### src/rtl/instruction_fetch.sv
// rtl/instruction_fetch.sv - fetch stage: PC generation, imem request/response, FWFT prefetch FIFO
// Optional feature macro: IF_JUMP_PREDECODE_EN (redirect fetch on returning j instructions).
module instruction_fetch #(
  parameter logic [31:0] RESET_PC = 32'h0000_0000,
  parameter int          DEPTH    = 4,
  parameter logic [31:0] NOP_WORD = 32'h0000_0000
) (
  input  logic        clk,
  input  logic        reset,
  output logic        imem_req,
  output logic [31:0] imem_addr,
  input  logic        imem_gnt,
  input  logic        imem_rvalid,
  input  logic [31:0] imem_rdata,
  input  logic        redirect,
  input  logic [31:0] redirect_pc,
  output logic [31:0] next_instruction,
  output logic [31:0] if_pc,
  output logic [31:0] if_pc_plus4,
  output logic        if_valid,
  input  logic        id_ready
);

  localparam int AW = (DEPTH > 1) ? $clog2(DEPTH) : 1;
  localparam int CW = AW + 1;
  localparam logic [CW:0] DEPTH_W = (CW+1)'(DEPTH);

  typedef enum logic {S_RUN, S_FLUSH} state_t;

  state_t        state_q, state_d;
  logic [31:0]   fetch_pc_q, fetch_pc_d;
  // PC belonging to the next response that will be kept (responses return in order)
  logic [31:0]   resp_pc_q, resp_pc_d;
  logic [CW-1:0] count_q, count_d;
  logic [CW-1:0] outst_q, outst_d;
  logic [CW-1:0] drop_q, drop_d;
  logic [AW-1:0] rd_ptr_q, rd_ptr_d;
  logic [AW-1:0] wr_ptr_q, wr_ptr_d;
  logic [31:0]   instr_mem_q [DEPTH];
  logic [31:0]   pc_mem_q [DEPTH];

  logic [CW:0]   credit_used;
  logic          gnt_fire;
  logic          push;
  logic          pop;
  logic          jump_hit;
  logic [31:0]   jump_target;
  logic [31:0]   redirect_aligned;
  logic          unused_redirect_lsbs;

  assign redirect_aligned     = {redirect_pc[31:2], 2'b00};
  assign unused_redirect_lsbs = ^redirect_pc[1:0];

  // Outstanding requests reserve a FIFO slot, so the FIFO can never overflow
  assign credit_used = {1'b0, count_q} + {1'b0, outst_q};
  assign imem_req    = !reset && (state_q == S_RUN) && (credit_used < DEPTH_W);
  assign imem_addr   = fetch_pc_q;
  assign gnt_fire    = imem_req && imem_gnt;

  // A redirect discards both the incoming word and the head consumption
  assign push = imem_rvalid && (drop_q == '0) && !redirect;
  assign pop  = if_valid && id_ready && !redirect;

  assign if_valid         = (count_q != '0);
  assign next_instruction = if_valid ? instr_mem_q[rd_ptr_q] : NOP_WORD;
  assign if_pc            = pc_mem_q[rd_ptr_q];
  assign if_pc_plus4      = if_pc + 32'd4;

`ifdef IF_JUMP_PREDECODE_EN
  logic [3:0] jump_region;
  // Upper nibble of pc+4: carry out of bits [27:2] bumps the region
  assign jump_region = resp_pc_q[31:28] + {3'b000, &resp_pc_q[27:2]};
  assign jump_hit    = push && (imem_rdata[31:26] == 6'b000010);
  assign jump_target = {jump_region, imem_rdata[25:0], 2'b00};
`else
  assign jump_hit    = 1'b0;
  assign jump_target = 32'h0000_0000;
`endif

  // Next state: issue/response/FIFO bookkeeping, then redirects override
  always_comb begin
    state_d    = state_q;
    fetch_pc_d = fetch_pc_q;
    resp_pc_d  = resp_pc_q;
    rd_ptr_d   = rd_ptr_q;
    wr_ptr_d   = wr_ptr_q;
    drop_d     = drop_q;
    outst_d    = outst_q + CW'(gnt_fire) - CW'(imem_rvalid);
    count_d    = count_q + CW'(push) - CW'(pop);

    if (gnt_fire) begin
      fetch_pc_d = fetch_pc_q + 32'd4;
    end
    if (imem_rvalid && (drop_q != '0)) begin
      drop_d = drop_q - CW'(1);
    end
    if (push) begin
      wr_ptr_d  = wr_ptr_q + AW'(1);
      resp_pc_d = resp_pc_q + 32'd4;
    end
    if (pop) begin
      rd_ptr_d = rd_ptr_q + AW'(1);
    end
    if ((state_q == S_FLUSH) && (drop_d == '0)) begin
      state_d = S_RUN;
    end

    if (redirect) begin
      fetch_pc_d = redirect_aligned;
      resp_pc_d  = redirect_aligned;
      drop_d     = outst_d;
      rd_ptr_d   = '0;
      wr_ptr_d   = '0;
      count_d    = '0;
      state_d    = (outst_d != '0) ? S_FLUSH : S_RUN;
    end else if (jump_hit) begin
      // Jump word itself and older entries stay in the FIFO
      fetch_pc_d = jump_target;
      resp_pc_d  = jump_target;
      drop_d     = outst_d;
      state_d    = (outst_d != '0) ? S_FLUSH : S_RUN;
    end
  end

  // Control registers with synchronous active-high reset
  always_ff @(posedge clk) begin
    if (reset) begin
      state_q    <= S_RUN;
      fetch_pc_q <= RESET_PC;
      resp_pc_q  <= RESET_PC;
      count_q    <= '0;
      outst_q    <= '0;
      drop_q     <= '0;
      rd_ptr_q   <= '0;
      wr_ptr_q   <= '0;
    end else begin
      state_q    <= state_d;
      fetch_pc_q <= fetch_pc_d;
      resp_pc_q  <= resp_pc_d;
      count_q    <= count_d;
      outst_q    <= outst_d;
      drop_q     <= drop_d;
      rd_ptr_q   <= rd_ptr_d;
      wr_ptr_q   <= wr_ptr_d;
    end
  end

  // FIFO storage; occupancy is tracked by count_q so no reset is needed
  always_ff @(posedge clk) begin
    if (push) begin
      instr_mem_q[wr_ptr_q] <= imem_rdata;
      pc_mem_q[wr_ptr_q]    <= resp_pc_q;
    end
  end

endmodule

### config.mk
export PLATFORM = asap7
export DESIGN_NAME = instruction_fetch
export DESIGN_NICKNAME = d
export VERILOG_FILES = /design/src/rtl/instruction_fetch.sv
export SDC_FILE = /design/constraint.sdc
export NUM_CORES = 1
export LEC_CHECK = 0
export ABC_AREA = 0
export ABC_CLOCK_PERIOD_IN_PS = 1242
export BUFFER_PORTS_ARGS = -buffer_cell BUFx2_ASAP7_75t_R
export CAP_MARGIN = 20
export CORE_AREA = 1 1 24.2 24.4
export CORNER = TC
export CTS_CLUSTER_DIAMETER = 20
export DETAILED_ROUTE_END_ITERATION = 8
export DIE_AREA = 0 0 25.2 25.4
export PLACE_DENSITY = 0.65
export SETUP_SLACK_MARGIN = 20.0
export SLEW_MARGIN = 20
export SYNTH_ARGS = -nofsm -noshare
export SYNTH_HDL_FRONTEND = slang
export SYNTH_SLANG_ARGS = --single-unit
### constraint.sdc
# times in ps, capacitances in fF
create_clock -name clk -period 1242 [get_ports clk]
set_clock_uncertainty 5 [all_clocks]
set_input_delay 186.3 -clock clk [delete_from_list [all_inputs] [get_ports clk]]
set_output_delay 186.3 -clock clk [all_outputs]
set_load 2 [all_outputs]
### asap7_excerpts/config.mk
# Some lines of asap7/config.mk
# A value set with ?= is a default, which the design's own settings replace.
export DONT_USE_CELLS          = *x1p*_ASAP7* *xp*_ASAP7*
export DONT_USE_CELLS          += SDF* ICG*
export IO_PLACER_H             ?= M4
export IO_PLACER_V             ?= M5
export MIN_ROUTING_LAYER       ?= M2
export MIN_CLK_ROUTING_LAYER   ?= M4
export MAX_ROUTING_LAYER       ?= M7
### asap7_excerpts/tech.lef
# Some lines of asap7/lef/asap7_tech_1x_201209.lef
LAYER M1
  TYPE ROUTING ;
  DIRECTION VERTICAL ;
  PITCH 0.036 ;
  WIDTH 0.018 ;
END M1
LAYER M2
  TYPE ROUTING ;
  DIRECTION HORIZONTAL ;
  WIDTH 0.018 ;
  PITCH 0.045 0.036 ;
END M2
LAYER M3
  TYPE ROUTING ;
  DIRECTION VERTICAL ;
  PITCH 0.036 ;
  WIDTH 0.018 ;
END M3
LAYER M4
  TYPE ROUTING ;
  DIRECTION HORIZONTAL ;
  PITCH 0.048 ;
  WIDTH 0.024 ;
END M4
LAYER M5
  TYPE ROUTING ;
  DIRECTION VERTICAL ;
  PITCH 0.048 ;
  WIDTH 0.024 ;
END M5
LAYER M6
  TYPE ROUTING ;
  DIRECTION HORIZONTAL ;
  PITCH 0.064 ;
  WIDTH 0.032 ;
END M6
LAYER M7
  TYPE ROUTING ;
  DIRECTION VERTICAL ;
  PITCH 0.064 ;
  WIDTH 0.032 ;
  TYPE ROUTING ;
  DIRECTION VERTICAL ;
END M7
# Some lines of asap7/lef/asap7sc7p5t_28_R_1x_220121a.lef
SITE asap7sc7p5t
  CLASS CORE ;
  SIZE 0.054 BY 0.270 ;
END asap7sc7p5t
### asap7_excerpts/setRC.tcl
# Some lines of asap7/setRC.tcl
# kohm/um and fF/um, for estimates until the routed wires are extracted.
set_layer_rc -layer M2 -resistance 4.62311E-02 -capacitance 1.84542E-01
set_layer_rc -layer M3 -resistance 3.63251E-02 -capacitance 1.53955E-01
set_layer_rc -layer M4 -resistance 2.03083E-02 -capacitance 1.89434E-01
set_layer_rc -layer M5 -resistance 1.93005E-02 -capacitance 1.71593E-01
set_layer_rc -layer M6 -resistance 1.18619E-02 -capacitance 1.76146E-01
set_layer_rc -layer M7 -resistance 1.25311E-02 -capacitance 1.47030E-01
set_wire_rc -signal -resistance 3.23151E-02 -capacitance 1.73323E-01
set_wire_rc -clock -resistance 5.13971E-02 -capacitance 1.44549E-01
### asap7_excerpts/cells.lib
/* Parts of the Liberty data used for synthesis and timing (excerpt, values as in the source). It
   holds, for a selection of cell families, the type with the most total area after synthesis of the
   first run. It also covers part of the worst setup path after layout of the first run. Delay
   tables are given for some arcs of that path. The other tables are samples, cut to their first
   index points. Units and nominal conditions, the same in each file, are given once. Other cells,
   attributes and tables are omitted. */
/* asap7/lib/NLDM/asap7sc7p5t_OA_RVT_TT_nldm_211120.lib.gz */
library (asap7sc7p5t_OA_RVT_TT_nldm_211120) {
  delay_model : table_lookup;
  capacitive_load_unit (1,ff);
  leakage_power_unit : "1pW";
  time_unit : "1ps";
  voltage_unit : "1V";
  nom_temperature : 25;
  nom_voltage : 0.7;
  operating_conditions (PVT_0P7V_25C) {
    process : 1;
    temperature : 25;
    voltage : 0.7;
  }
  cell (OA21x2_ASAP7_75t_R) {
    area : 0.10206;
    leakage_power () {
      value : 177.822;
    }
    pin (Y) {
      direction : output;
      function : "(A1 * B) + (A2 * B)";
      max_capacitance : 92.16;
    }
    pin (A1) {
      direction : input;
      capacitance : 0.554684;
    }
    pin (A2) {
      direction : input;
      capacitance : 0.584891;
    }
    pin (B) {
      direction : input;
      capacitance : 0.572654;
    }
  }
}
/* asap7/lib/NLDM/asap7sc7p5t_SEQ_RVT_TT_nldm_220123.lib */
library (asap7sc7p5t_SEQ_RVT_TT_nldm_220123) {
  power_lut_template (passive_power_template_7x1) {
    variable_1 : input_transition_time;
  }
  cell (DFFHQNx1_ASAP7_75t_R) {
    area : 0.2916;
    leakage_power () {
      value : 229.737;
    }
    pin (QN) {
      direction : output;
      function : "IQN";
      max_capacitance : 46.08;
    }
    pin (CLK) {
      direction : input;
      capacitance : 0.474736;
      internal_power () {
        when : "(!D * !QN)";
        fall_power (passive_power_template_7x1) {
          index_1 ("5, 10");
          values ( \
            "0.573837, 0.570405" \
          );
        }
      }
    }
    pin (D) {
      direction : input;
      capacitance : 0.558822;
    }
    ff (IQN,IQNN) {
      clocked_on : "CLK";
      next_state : "!D";
    }
  }
}
/* asap7/lib/NLDM/asap7sc7p5t_SIMPLE_RVT_TT_nldm_211120.lib.gz */
library (asap7sc7p5t_SIMPLE_RVT_TT_nldm_211120) {
  lu_table_template (delay_template_7x7_x1) {
    variable_1 : input_net_transition;
    variable_2 : total_output_net_capacitance;
  }
  cell (AND4x1_ASAP7_75t_R) {
    area : 0.10206;
    pin (Y) {
      direction : output;
      function : "(A * B * C * D)";
      max_capacitance : 46.08;
      timing () {
        related_pin : "B";
        timing_sense : positive_unate;
        timing_type : combinational;
        cell_rise (delay_template_7x7_x1) {
          index_1 ("5, 10, 20, 40, 80, 160, 320");
          index_2 ("0.72, 1.44, 2.88, 5.76, 11.52, 23.04, 46.08");
          values ( \
            "27.9987, 32.177, 39.1535, 51.4281, 74.5674, 120.1, 210.929", \
            "29.0644, 33.2194, 40.2012, 52.5087, 75.6358, 121.175, 212.004", \
            "31.2459, 35.3909, 42.3627, 54.6418, 77.7874, 123.332, 214.163", \
            "35.6354, 39.8292, 46.6872, 59.0501, 82.215, 127.782, 218.62", \
            "42.0412, 46.3338, 53.5603, 66.1227, 89.52, 135.085, 225.929", \
            "51.1618, 55.6198, 62.8849, 75.5051, 99.0719, 145.125, 235.973", \
            "64.4875, 69.4905, 77.0431, 90.1199, 113.503, 159.265, 250.59" \
          );
        }
      }
    }
    pin (A) {
      direction : input;
      capacitance : 0.59462;
    }
    pin (B) {
      direction : input;
      capacitance : 0.552521;
    }
    pin (C) {
      direction : input;
      capacitance : 0.549304;
    }
    pin (D) {
      direction : input;
      capacitance : 0.567779;
    }
  }
  cell (NAND2x1_ASAP7_75t_R) {
    area : 0.08748;
    leakage_power () {
      value : 91.2355;
    }
    pin (Y) {
      direction : output;
      function : "(!A) + (!B)";
      max_capacitance : 46.08;
      timing () {
        related_pin : "B";
        timing_sense : negative_unate;
        timing_type : combinational;
        cell_rise (delay_template_7x7_x1) {
          index_1 ("5, 10, 20, 40, 80, 160, 320");
          index_2 ("0.72, 1.44, 2.88, 5.76, 11.52, 23.04, 46.08");
          values ( \
            "8.419, 11.4826, 17.3441, 28.825, 51.5979, 97.0323, 187.847", \
            "10.162, 13.1686, 19.0423, 30.5922, 53.3917, 98.8044, 189.635", \
            "13.3084, 16.7799, 22.6515, 34.1504, 57.0868, 102.469, 193.251", \
            "17.7759, 22.5123, 29.8862, 41.8162, 64.6018, 110.272, 200.694", \
            "24.1527, 30.6965, 40.686, 55.8825, 79.3889, 124.63, 215.237", \
            "33.4962, 42.2914, 56.0224, 77.1194, 108.249, 155.287, 246.146", \
            "47.5216, 58.9688, 78.0247, 106.629, 149.89, 212.137, 307.112" \
          );
        }
      }
    }
    pin (A) {
      direction : input;
      capacitance : 0.990183;
    }
    pin (B) {
      direction : input;
      capacitance : 0.990331;
    }
  }
}
# Cells and area after synthesis of the first run, for the excerpt's cell types
[synth_cell_usage]
columns = ["lib_cell", "n", "total_area_um2"]
rows = [
  ["DFFHQNx1", 324, 94.478],
  ["NAND2x1", 222, 19.421],
  ["OA21x2", 156, 15.921],
  ["AND4x1", 5, 0.510],
  ["other types (32)", 1205, 108.154],
  ["all cells", 1912, 238.485],
]

# Slew, load and delay along the final worst setup path of the first run
# Loads are pin plus wire capacitance. Wire resistance can move a delay away from a plain table lookup.
[layout_launch]
kind = "reg2out"
launch_clk_at_ps = 91.6
[layout_path_arcs]
columns = ["lib_cell", "arc", "edges", "input_wire_delay_ps", "input_slew_ps", "fanout", "output_load_fF", "cell_delay_ps"]
rows = [
  ["DFFHQNx3", "CLK to QN", "rise to fall", 0.0, 15.5, 45, 41.21, 127.5],
  ["BUFx6f", "A to Y", "fall to fall", 3.8, 133.8, 27, 27.68, 53.3],
  ["BUFx24", "A to Y", "fall to fall", 10.7, 55.5, 55, 48.32, 46.6],
  ["NAND2x1", "B to Y", "fall to rise", 9.3, 42.9, 1, 0.47, 16.6],
  ["OA211x2", "B to Y", "rise to rise", 0.0, 17.2, 2, 1.23, 29.3],
  ["OA222x2", "C1 to Y", "rise to rise", 0.1, 16.9, 7, 7.66, 51.3],
  ["AND4x1", "A to Y", "rise to rise", 1.2, 44.6, 4, 4.37, 53.4],
  ["AND4x1", "B to Y", "rise to rise", 0.8, 47.7, 6, 4.70, 55.5],
  ["AND4x1", "C to Y", "rise to rise", 0.6, 50.9, 1, 1.04, 38.6],
  ["XOR2x2", "B to Y", "rise to fall", 0.1, 17.9, 1, 0.67, 27.8],
  ["BUFx2", "A to Y", "fall to fall", 0.1, 9.4, 1, 2.18, 21.4],
]
[layout_path_end]
arrival_time_ps = 639.9
t_required_ps = 1050.7
slack_ps = 410.8

==> out/qor.yml, run 1 <==
globalRouteTotalUtil_pct: 9.21
placed_area_um2: 246
ff2ff_path_depth: 9
num-nets-final: 2043
netlist_area_um2: 238
synth.top_cell.area_share_pct: 39.6
cts_resized: 0
grt.overflow.total: 0
ctsHoldBuffers: 0
postLayoutCellArea_um2: 257
critPathKind: "flip-flop to output pin"
core_um2: 538
die_h_um: 25.4
fin_tns_setup_ps: 0
postCtsSetupBuffers: 0
ys_warn_count: 1
wl_m2_um: 2250
clk_pin_slew_worst_paths_ps: 17
insertion_delay_ps: 92
wl_per_cell_um: 2.34
dieArea_um2: 640
cts.sinks: 324
worst_setup_path_start_kind: "flip-flop"
grt_max_degree: 130
critPathMaxFanout: 55
wl_m3_um: 2230
synth_ff_type: "DFFHQNx1"
initial_core_util_pct: 44.3
clockBufferDepth: 3
wl_m4_um: 438
hold_depth: 1
drt_iter0_markers: 337
gp_congestion: 0.536
status: "finished clean"
slew_violations: 0
fillers: 2689
post-route-worst-setup-slack_ps: 411
hpwl_um: 3230
rows: 86
cp-end-kind: "output pin"
synth_seq_cells: 324
first_pass_iters: 6
synth.area.top_cells: "DFFHQNx1 (40%), NAND2x1 (8.1%), OA21x2 (6.7%)"
grt_pass1_wl_um: 7700
vias: 16200
ioPinCount: 200
root_buffer: "BUFx8"
antennaDiodeCount: 0
fp.dieW_um: 25.2
async_flop_share_pct: 0
pre_cts_ws_ps: 418
peakVddDrop_mv: 1.27
drcViolationCount: 0
grt_pass1_vias: 14700
ys_seq_area_share_pct: 39.6
top_layer_used: "M5"
tightest_slew_ps: 245
routed_wl_um: 5050
synth.distinct_cells: 36
rsz0062_at_grt: "no"
via_per_inst: 7.51
finalSetupViolCount: 0
post_synth.cell_area_avg_um2: 0.125
synth_top_area_cell: "DFFHQNx1"
synthCells: 1912
power_density_nw_per_um2: 4260
arrival_ps: 640
slew_headroom_pct: 23.3
drv_cap: 0
placement.io_buffers: 191
post-route-period-util_pct: 66.9
cts_tree: "built"
htreeDepth: 1
hold_viol: 0
area_delta_synth_final_pct: 7.81
cts_buffers: 20
drtAntennaViolNets: 0
cp.required_ps: 1051
layout-drive-gt1-share_pct: 38.7
holdCritPathClass: "flip-flop to flip-flop"
period_needed_ps: 831
total_leakage_power_uw: 0.246
fmax_mhz: 1200
[cells by family after synthesis]
logic type / count (synthesis) / synth area share, %
simple gates: 621 / 23.2
flops: 324 / 39.6
fa+ha+maj: 3 / 0.226
buf+inv: 360 / 8.83
compound gates: 543 / 24.0
xor+xnor: 60 / 4.05
other cells: 1 / 0.0183
[cell type report]
type                    count  area [µm²]  area share (%)
flip-flops and latches    324        94.5            36.8
repair buffers            212        17.3            6.72
clock inverters             4       0.977           0.380
well taps                 172        5.02            1.95
tie cells                   6       0.262           0.102
inverters                 180        7.89            3.07
clock buffers              31        8.27            3.22
multi-input cells        1227         123            47.8
[cell usage after synthesis, types with 24 or more instances]
cell type and number:
DFFHQNx1 324, INVx1 180, OA21x2 156, AOI21x1 57
AO21x1 159, AND3x1 24, OR2x2 31, NAND2x1 222
AND2x2 135, XOR2x2 24, NOR2x1 130, XNOR2x2 33
BUFx2 175, OA211x2 123, OR3x1 35
[layer usage]
layer / track usage [%] / up-vias
M5: 1.75 / 0
M2: 23.9 / 8813
M1: - / 6368
M6: 0 / 0
M7: 0 / -
M4: 1.88 / 131
M3: 17.4 / 872
[critical path, stage by stage, from the launching register on]
cell	delay, ps
DFFHQNx3	128
BUFx6f	53
BUFx24	47
NAND2x1	17
OA211x2	29
OA222x2	51
AND4x1	53
AND4x1	56
AND4x1	39
XOR2x2	28
BUFx2	21
[state kept, by name (all words and copies together), names as in the netlist, named ones only]
signal,flops
imem_addr,30
rd_ptr_q,2
wr_ptr_q,2
state_q,1
drop_q,3
count_q,3
pc_mem_q,120
outst_q,3
instr_mem_q,128
resp_pc_q,30
[path summary, 6_finish.rpt]
check | to | from | slack (ps)
setup / recovery | if_pc_plus4[31] | flip-flop | 411
hold / removal | pc_mem_q[2][22] | pc_mem_q[2][22] | 49
setup reg to reg | count_q[2] | drop_q[0] | 788
hold reg to reg | pc_mem_q[2][22] | pc_mem_q[2][22] | 49
[power by group]
part | internal, µW | switching [µW]
Combinational | 198 | 153
Clock | 143 | 116
Sequential | 429 | 55.9
Total | 770 | 325
[metrics by stage]
step	hold slack, ps	utilization (%)	power [µW]	cells
floorplan	48.4	-	790	1917
global placement	49.4	45.7	843	2115
detailed placement	49.9	45.7	847	2115
CTS	49.9	47.5	1100	2150
global route	50.3	47.8	1130	2156
finish	49.3	47.8	1100	2156
[placed cells by master, fill, tap and decap left out, drive strengths merged, types with 2 or more instances in the layout]
cell and n:
DFFHQN 324, BUF 243, NAND2 222, INV 182, AO21 159, OA21 156, AND2 135, NOR2 130
OA211 123, AOI21 57, XNOR2 36, OR3 35, OR2 31, XOR2 24, AND3 24, OR4 22
AO32 14, OAI21 11, OR5 10, OA22 8, TIELO 6, AO22 6, AND4 5, NAND3 4
OA222 3, OAI22 3, AND5 2, AOI211 2, FA 2, CKINVDC 2
(Power assumes the default switching activity.)
==> run 2: changes to the inputs <==
--- a/config.mk
+++ b/config.mk
@@ -6,7 +6,7 @@
 export NUM_CORES = 1
 export LEC_CHECK = 0
 export ABC_AREA = 0
-export ABC_CLOCK_PERIOD_IN_PS = 1242
+export ABC_CLOCK_PERIOD_IN_PS = 720
 export BUFFER_PORTS_ARGS = -buffer_cell BUFx2_ASAP7_75t_R
 export CAP_MARGIN = 20
 export CORE_AREA = 1 1 24.2 24.4
@@ -14,7 +14,7 @@
 export CTS_CLUSTER_DIAMETER = 20
 export DETAILED_ROUTE_END_ITERATION = 8
 export DIE_AREA = 0 0 25.2 25.4
-export PLACE_DENSITY = 0.65
+export PLACE_DENSITY = 0.67
 export SETUP_SLACK_MARGIN = 20.0
 export SLEW_MARGIN = 20
 export SYNTH_ARGS = -nofsm -noshare
==> constraint.sdc (replaced) <==
# times in ps, capacitances in fF
create_clock -name clk -period 720 [get_ports clk]
set_clock_uncertainty 5 [all_clocks]
set_input_delay 108 -clock clk [delete_from_list [all_inputs] [get_ports clk]]
set_output_delay 108 -clock clk [all_outputs]
set_load 2 [all_outputs]
==> run 2 against run 1 <==
Sequential share of layout area is 0.22 points higher. Non-clock buffer count is 8 higher. First-iteration DRC count is 11% lower.
==> out/qor.yml, run 2 (synthesized netlist as in run 1, its figures left out) <==
clockBufferDepth: 3
drt_iter0_markers: 299
rsz0062_at_grt: "no"
worst_setup_path_start_kind: "flip-flop"
final_cell_mix: "DFFHQNx1 (322), NAND2x1 (222), BUFx2 (196), INVx1 (179), AO21x1 (159)"
critPathMaxStageDelay_ps: 125
cts_resized: 0
ff2ff_path_depth: 7
top_register: "instr_mem_q"
gp_congestion: 0.539
hold_viol: 0
rows: 86
period_needed_ps: 668
hpwl_um: 3360
cts_tree: "built"
cts.sinks: 324
cp.required_ps: 607
dieArea_um2: 640
fp.dieW_um: 25.2
crit_top_cell: "AND4x1"
worstPathCellList: "BUFx3, NAND2x1, OA211x2, AO21x1, AND3x1, AND4x1, AND4x1, XOR2x2, BUFx2"
fin_tns_setup_ps: 0
total_leakage_power_uw: 0.244
slew_violations: 0
wl_per_cell_um: 2.33
critPathMaxFanout: 40
placement.io_buffers: 191
fmax_mhz: 1500
via_per_inst: 7.41
slew_headroom_pct: 28.7
vias: 16000
insertion_delay_ps: 92
status: "finished clean"
area_delta_synth_final_pct: 7.16
crit_family: "simple AND/OR/NAND/NOR gates"
routed_wl_um: 5030
post-route-worst-setup-slack_ps: 51.8
crit_cells: 9
initial_core_util_pct: 44.3
crit_path_end: "if_pc_plus4[31]"
antennaDiodeCount: 0
wl_m2_um: 2210
top_regs: "instr_mem_q x128, pc_mem_q x120"
pre_cts_ws_ps: 148
peakVddDrop_mv: 2.39
ctsHoldBuffers: 0
holdCritPathClass: "input pin to flip-flop"
htreeDepth: 1
globalRouteTotalUtil_pct: 9.17
timing.rr.start: "imem_addr[2]"
fillers: 2740
wl_m4_um: 440
grt.overflow.total: 0
layout-drive-gt1-share_pct: 38.8
cp-end-kind: "output pin"
post-route-period-util_pct: 92.8
root_buffer: "BUFx8"
arrival_ps: 555
cp_slowest_cell: "DFFHQNx3"
final_common_cell: "DFFHQNx1"
drv_cap: 0
first_pass_iters: 4
grt_max_degree: 137
drcViolationCount: 0
core_um2: 538
ioPinCount: 200
grt_pass1_vias: 14600
clk_pin_slew_worst_paths_ps: 18
power_density_nw_per_um2: 7170
wl_m3_um: 2230
finalSetupViolCount: 0
path_buf_inv: 2
critPathKind: "flip-flop to output pin"
num-nets-final: 2050
timing.rr.end: "imem_addr[29]"
tightest_slew_ps: 228
cts_buffers: 19
worst-r2r-setup-slack_ps: 284
postCtsSetupBuffers: 0
die_h_um: 25.4
grt_pass1_wl_um: 7670
largest_reg_flops: 128
drtAntennaViolNets: 0
==> run 2: cell types whose count changed in the layout (fill, tap and decap cells not counted) <==
cell        delta
BUFx16f        -3
CKINVDCx11     -2
INVx8          +1
BUFx10         +2
BUFx24         -3
BUFx2          +2
INVx6          -1
BUFx3          +9
BUFx4f         +1
==> run 2: area by class of cell <==
class	count	area (µm²)	area share, %
Clock buffer	31	7.10	2.78
Clock inverter	2	0.248	0.0970
Inverter	180	7.89	3.09
Multi-Input combinational cell	1227	123	48.1
Sequential cell	324	94.5	37.0
Tap cell	172	5.02	1.96
Tie cell	6	0.262	0.103
Timing Repair Buffer	220	17.6	6.90
==> run 2: power breakdown <==
group | leakage (µW) | internal, µW | switching (µW) | total, µW
sequential | 0.0724 | 740 | 96.8 | 837
combinational | 0.160 | 341 | 266 | 606
clock | 0.0110 | 203 | 187 | 390
total | 0.244 | 1280 | 549 | 1830
==> run 2: worst min-delay path by stage <==
stage,from,end,slack (ps),cells past startpoint
floorplan,pc_mem_q[2][22],pc_mem_q[2][22],48,1
global placement,pc_mem_q[1][29],pc_mem_q[1][29],49,1
detailed placement,pc_mem_q[2][29],pc_mem_q[2][29],50,1
CTS,redirect_pc[27],resp_pc_q[27],32,2
global route,redirect_pc[27],resp_pc_q[27],30,2
finish,redirect_pc[27],resp_pc_q[27],36,2
==> run 2: stage by stage <==
stage	total power [µW]	utilization, %	area, µm²	hold WS [ps]	cells
after global routing	1890	47.5	256	29.6	2162
after CTS	1840	47.3	254	31.7	2158
after floorplan	1360	-	239	48.4	1917
final	1830	47.5	256	36.1	2162
after global placement	1460	45.9	247	49.5	2125
after detailed placement	1460	45.9	247	50.0	2125
==> run 2: layer usage <==
| metal | GRT usage (%) | part of all wire, % | vias to the layer above |
|---|---|---|---|
| M5 | 1.94 | 2.9 | 0 |
| M4 | 1.97 | 8.7 | 137 |
| M7 | 0 | 0 | - |
| M1 | - | - | 6381 |
| M6 | 0 | 0 | 0 |
| M2 | 23.6 | 44 | 8735 |
| M3 | 17.3 | 44 | 763 |
==> run 3: changes to the inputs <==
--- a/config.mk
+++ b/config.mk
@@ -9,12 +9,13 @@
 export ABC_CLOCK_PERIOD_IN_PS = 720
 export BUFFER_PORTS_ARGS = -buffer_cell BUFx2_ASAP7_75t_R
 export CAP_MARGIN = 20
-export CORE_AREA = 1 1 24.2 24.4
+export CORE_AREA = 1 1 22.2 22.4
 export CORNER = TC
 export CTS_CLUSTER_DIAMETER = 20
 export DETAILED_ROUTE_END_ITERATION = 8
-export DIE_AREA = 0 0 25.2 25.4
-export PLACE_DENSITY = 0.67
+export DIE_AREA = 0 0 23.2 23.4
+export GPL_TIMING_DRIVEN = 0
+export PLACE_DENSITY = 0.78
 export SETUP_SLACK_MARGIN = 20.0
 export SLEW_MARGIN = 20
 export SYNTH_ARGS = -nofsm -noshare
==> run 3 against run 2 <==
First-iteration DRC count is 44% higher. Via count increased by 10%. Routed wire length increased by 10%.
==> out/qor.yml, run 3 (synthesized netlist as in run 1, its figures left out) <==
critPathKind: "flip-flop to output pin"
cp-end-kind: "output pin"
top_register: "instr_mem_q"
slew_violations: 0
ctsHoldBuffers: 0
cp.required_ps: 607
ioPinCount: 200
final_common_cell: "BUFx2"
cts.sinks: 324
largest_reg_flops: 128
final_core_util_pct: 60.0
routed_wl_um: 5540
tightest_slew_ps: 79.3
drv_cap: 0
fmax_mhz: 1520
dieArea_um2: 543
antennaDiodeCount: 0
top_regs: "instr_mem_q x128, pc_mem_q x120"
worst_setup_path_start_kind: "flip-flop"
rsz0062_at_grt: "no"
hpwl_um: 4090
vias: 17700
initial_core_util_pct: 53.5
first_pass_iters: 4
placement.io_buffers: 190
layout-drive-gt1-share_pct: 44.0
cts_tree: "built"
num-nets-final: 2222
grt_max_degree: 12
insertion_delay_ps: 103
gp_congestion: 0.585
drtAntennaViolNets: 0
fillers: 2332
grt_pass1_vias: 16100
critPathMaxFanout: 10
rows: 78
total_leakage_power_uw: 0.256
power_density_nw_per_um2: 7250
peakVddDrop_mv: 3.07
postCtsSetupBuffers: 0
arrival_ps: 543
area_delta_synth_final_pct: 12.1
ff_latch_area_um2: 94.5
holdCritPathClass: "input pin to flip-flop"
clk_pin_slew_worst_paths_ps: 15
wl_per_cell_um: 2.37
core_um2: 446
cts_resized: 0
grt_pass1_wl_um: 8460
cts_buffers: 41
post-route-period-util_pct: 91.1
fin_tns_setup_ps: 0
die_h_um: 23.4
globalRouteTotalUtil_pct: 12.0
hold_viol: 0
grt.overflow.total: 0
clockBufferDepth: 3
period_needed_ps: 656
drcViolationCount: 0
finalSetupViolCount: 0
slew_headroom_pct: 75.2
fp.dieW_um: 23.2
multiInputGateArea_um2: 123
final_cell_mix: "BUFx2 (377), DFFHQNx1 (324), NAND2x1 (222), INVx1 (180), AO21x1 (159)"
drt_iter0_markers: 431
status: "finished clean"
via_per_inst: 7.56
hold_ws_ps: 24.6
root_buffer: "BUFx4"
htreeDepth: 2
[run 3: layout make-up]
class / instances / share of cell area (%)
Buffer: 180 / 4.93
Clock buffer: 71 / 3.80
Clock inverter: 2 / 0.0709
Inverter: 180 / 2.94
Multi-Input combinational cell: 1227 / 45.9
Sequential cell: 324 / 35.3
Tap cell: 156 / 1.70
Tie cell: 6 / 0.0981
Timing Repair Buffer: 190 / 5.18
[run 3: where the power goes]
part | leakage, µW | internal (µW) | switching, µW
Sequential | 0.0723 | 741 | 92.8
Clock | 0.0134 | 258 | 196
Combinational | 0.171 | 367 | 285
[run 3: worst paths after layout]
check / depth (start not counted) / to / startpoint / slack (ps)
worst max-delay path: 11 / next_instruction[27] / flip-flop / 64
worst min-delay path: 2 / resp_pc_q[18] / redirect_pc[18] / 25
worst max register to register: 13 / state_q / count_q[0] / 222
worst min register to register: 1 / pc_mem_q[1][21] / pc_mem_q[1][21] / 50
[run 3: routing by layer]
metal	track usage [%]	vias to the layer above	wire length (µm)
M7	0	-	0
M6	0	0	0
M5	2.79	2	163
M4	3.14	172	660
M3	22.7	1220	2520
M2	30.4	9532	2200
M1	-	6743	-
[run 3: through the flow]
stage | area, µm² | std cells | worst slack [ps] | total power, µW
floorplan | 239 | 1917 | 189 | 1360
global placement | 257 | 2263 | 143 | 1500
detailed placement | 257 | 2263 | 143 | 1500
CTS | 267 | 2336 | 63.1 | 1940
global route | 267 | 2336 | 39.5 | 2000
finish | 267 | 2336 | 64.1 | 1940
[run 3: worst max-delay path: stages, from the launching register on]
cell	delay (ps)
DFFHQNx1	51
BUFx2	27
BUFx3	31
BUFx2	39
BUFx2	45
BUFx2	43
BUFx2	43
BUFx2	52
NAND2x1	14
OA211x2	37
OA21x2	26
BUFx2	23
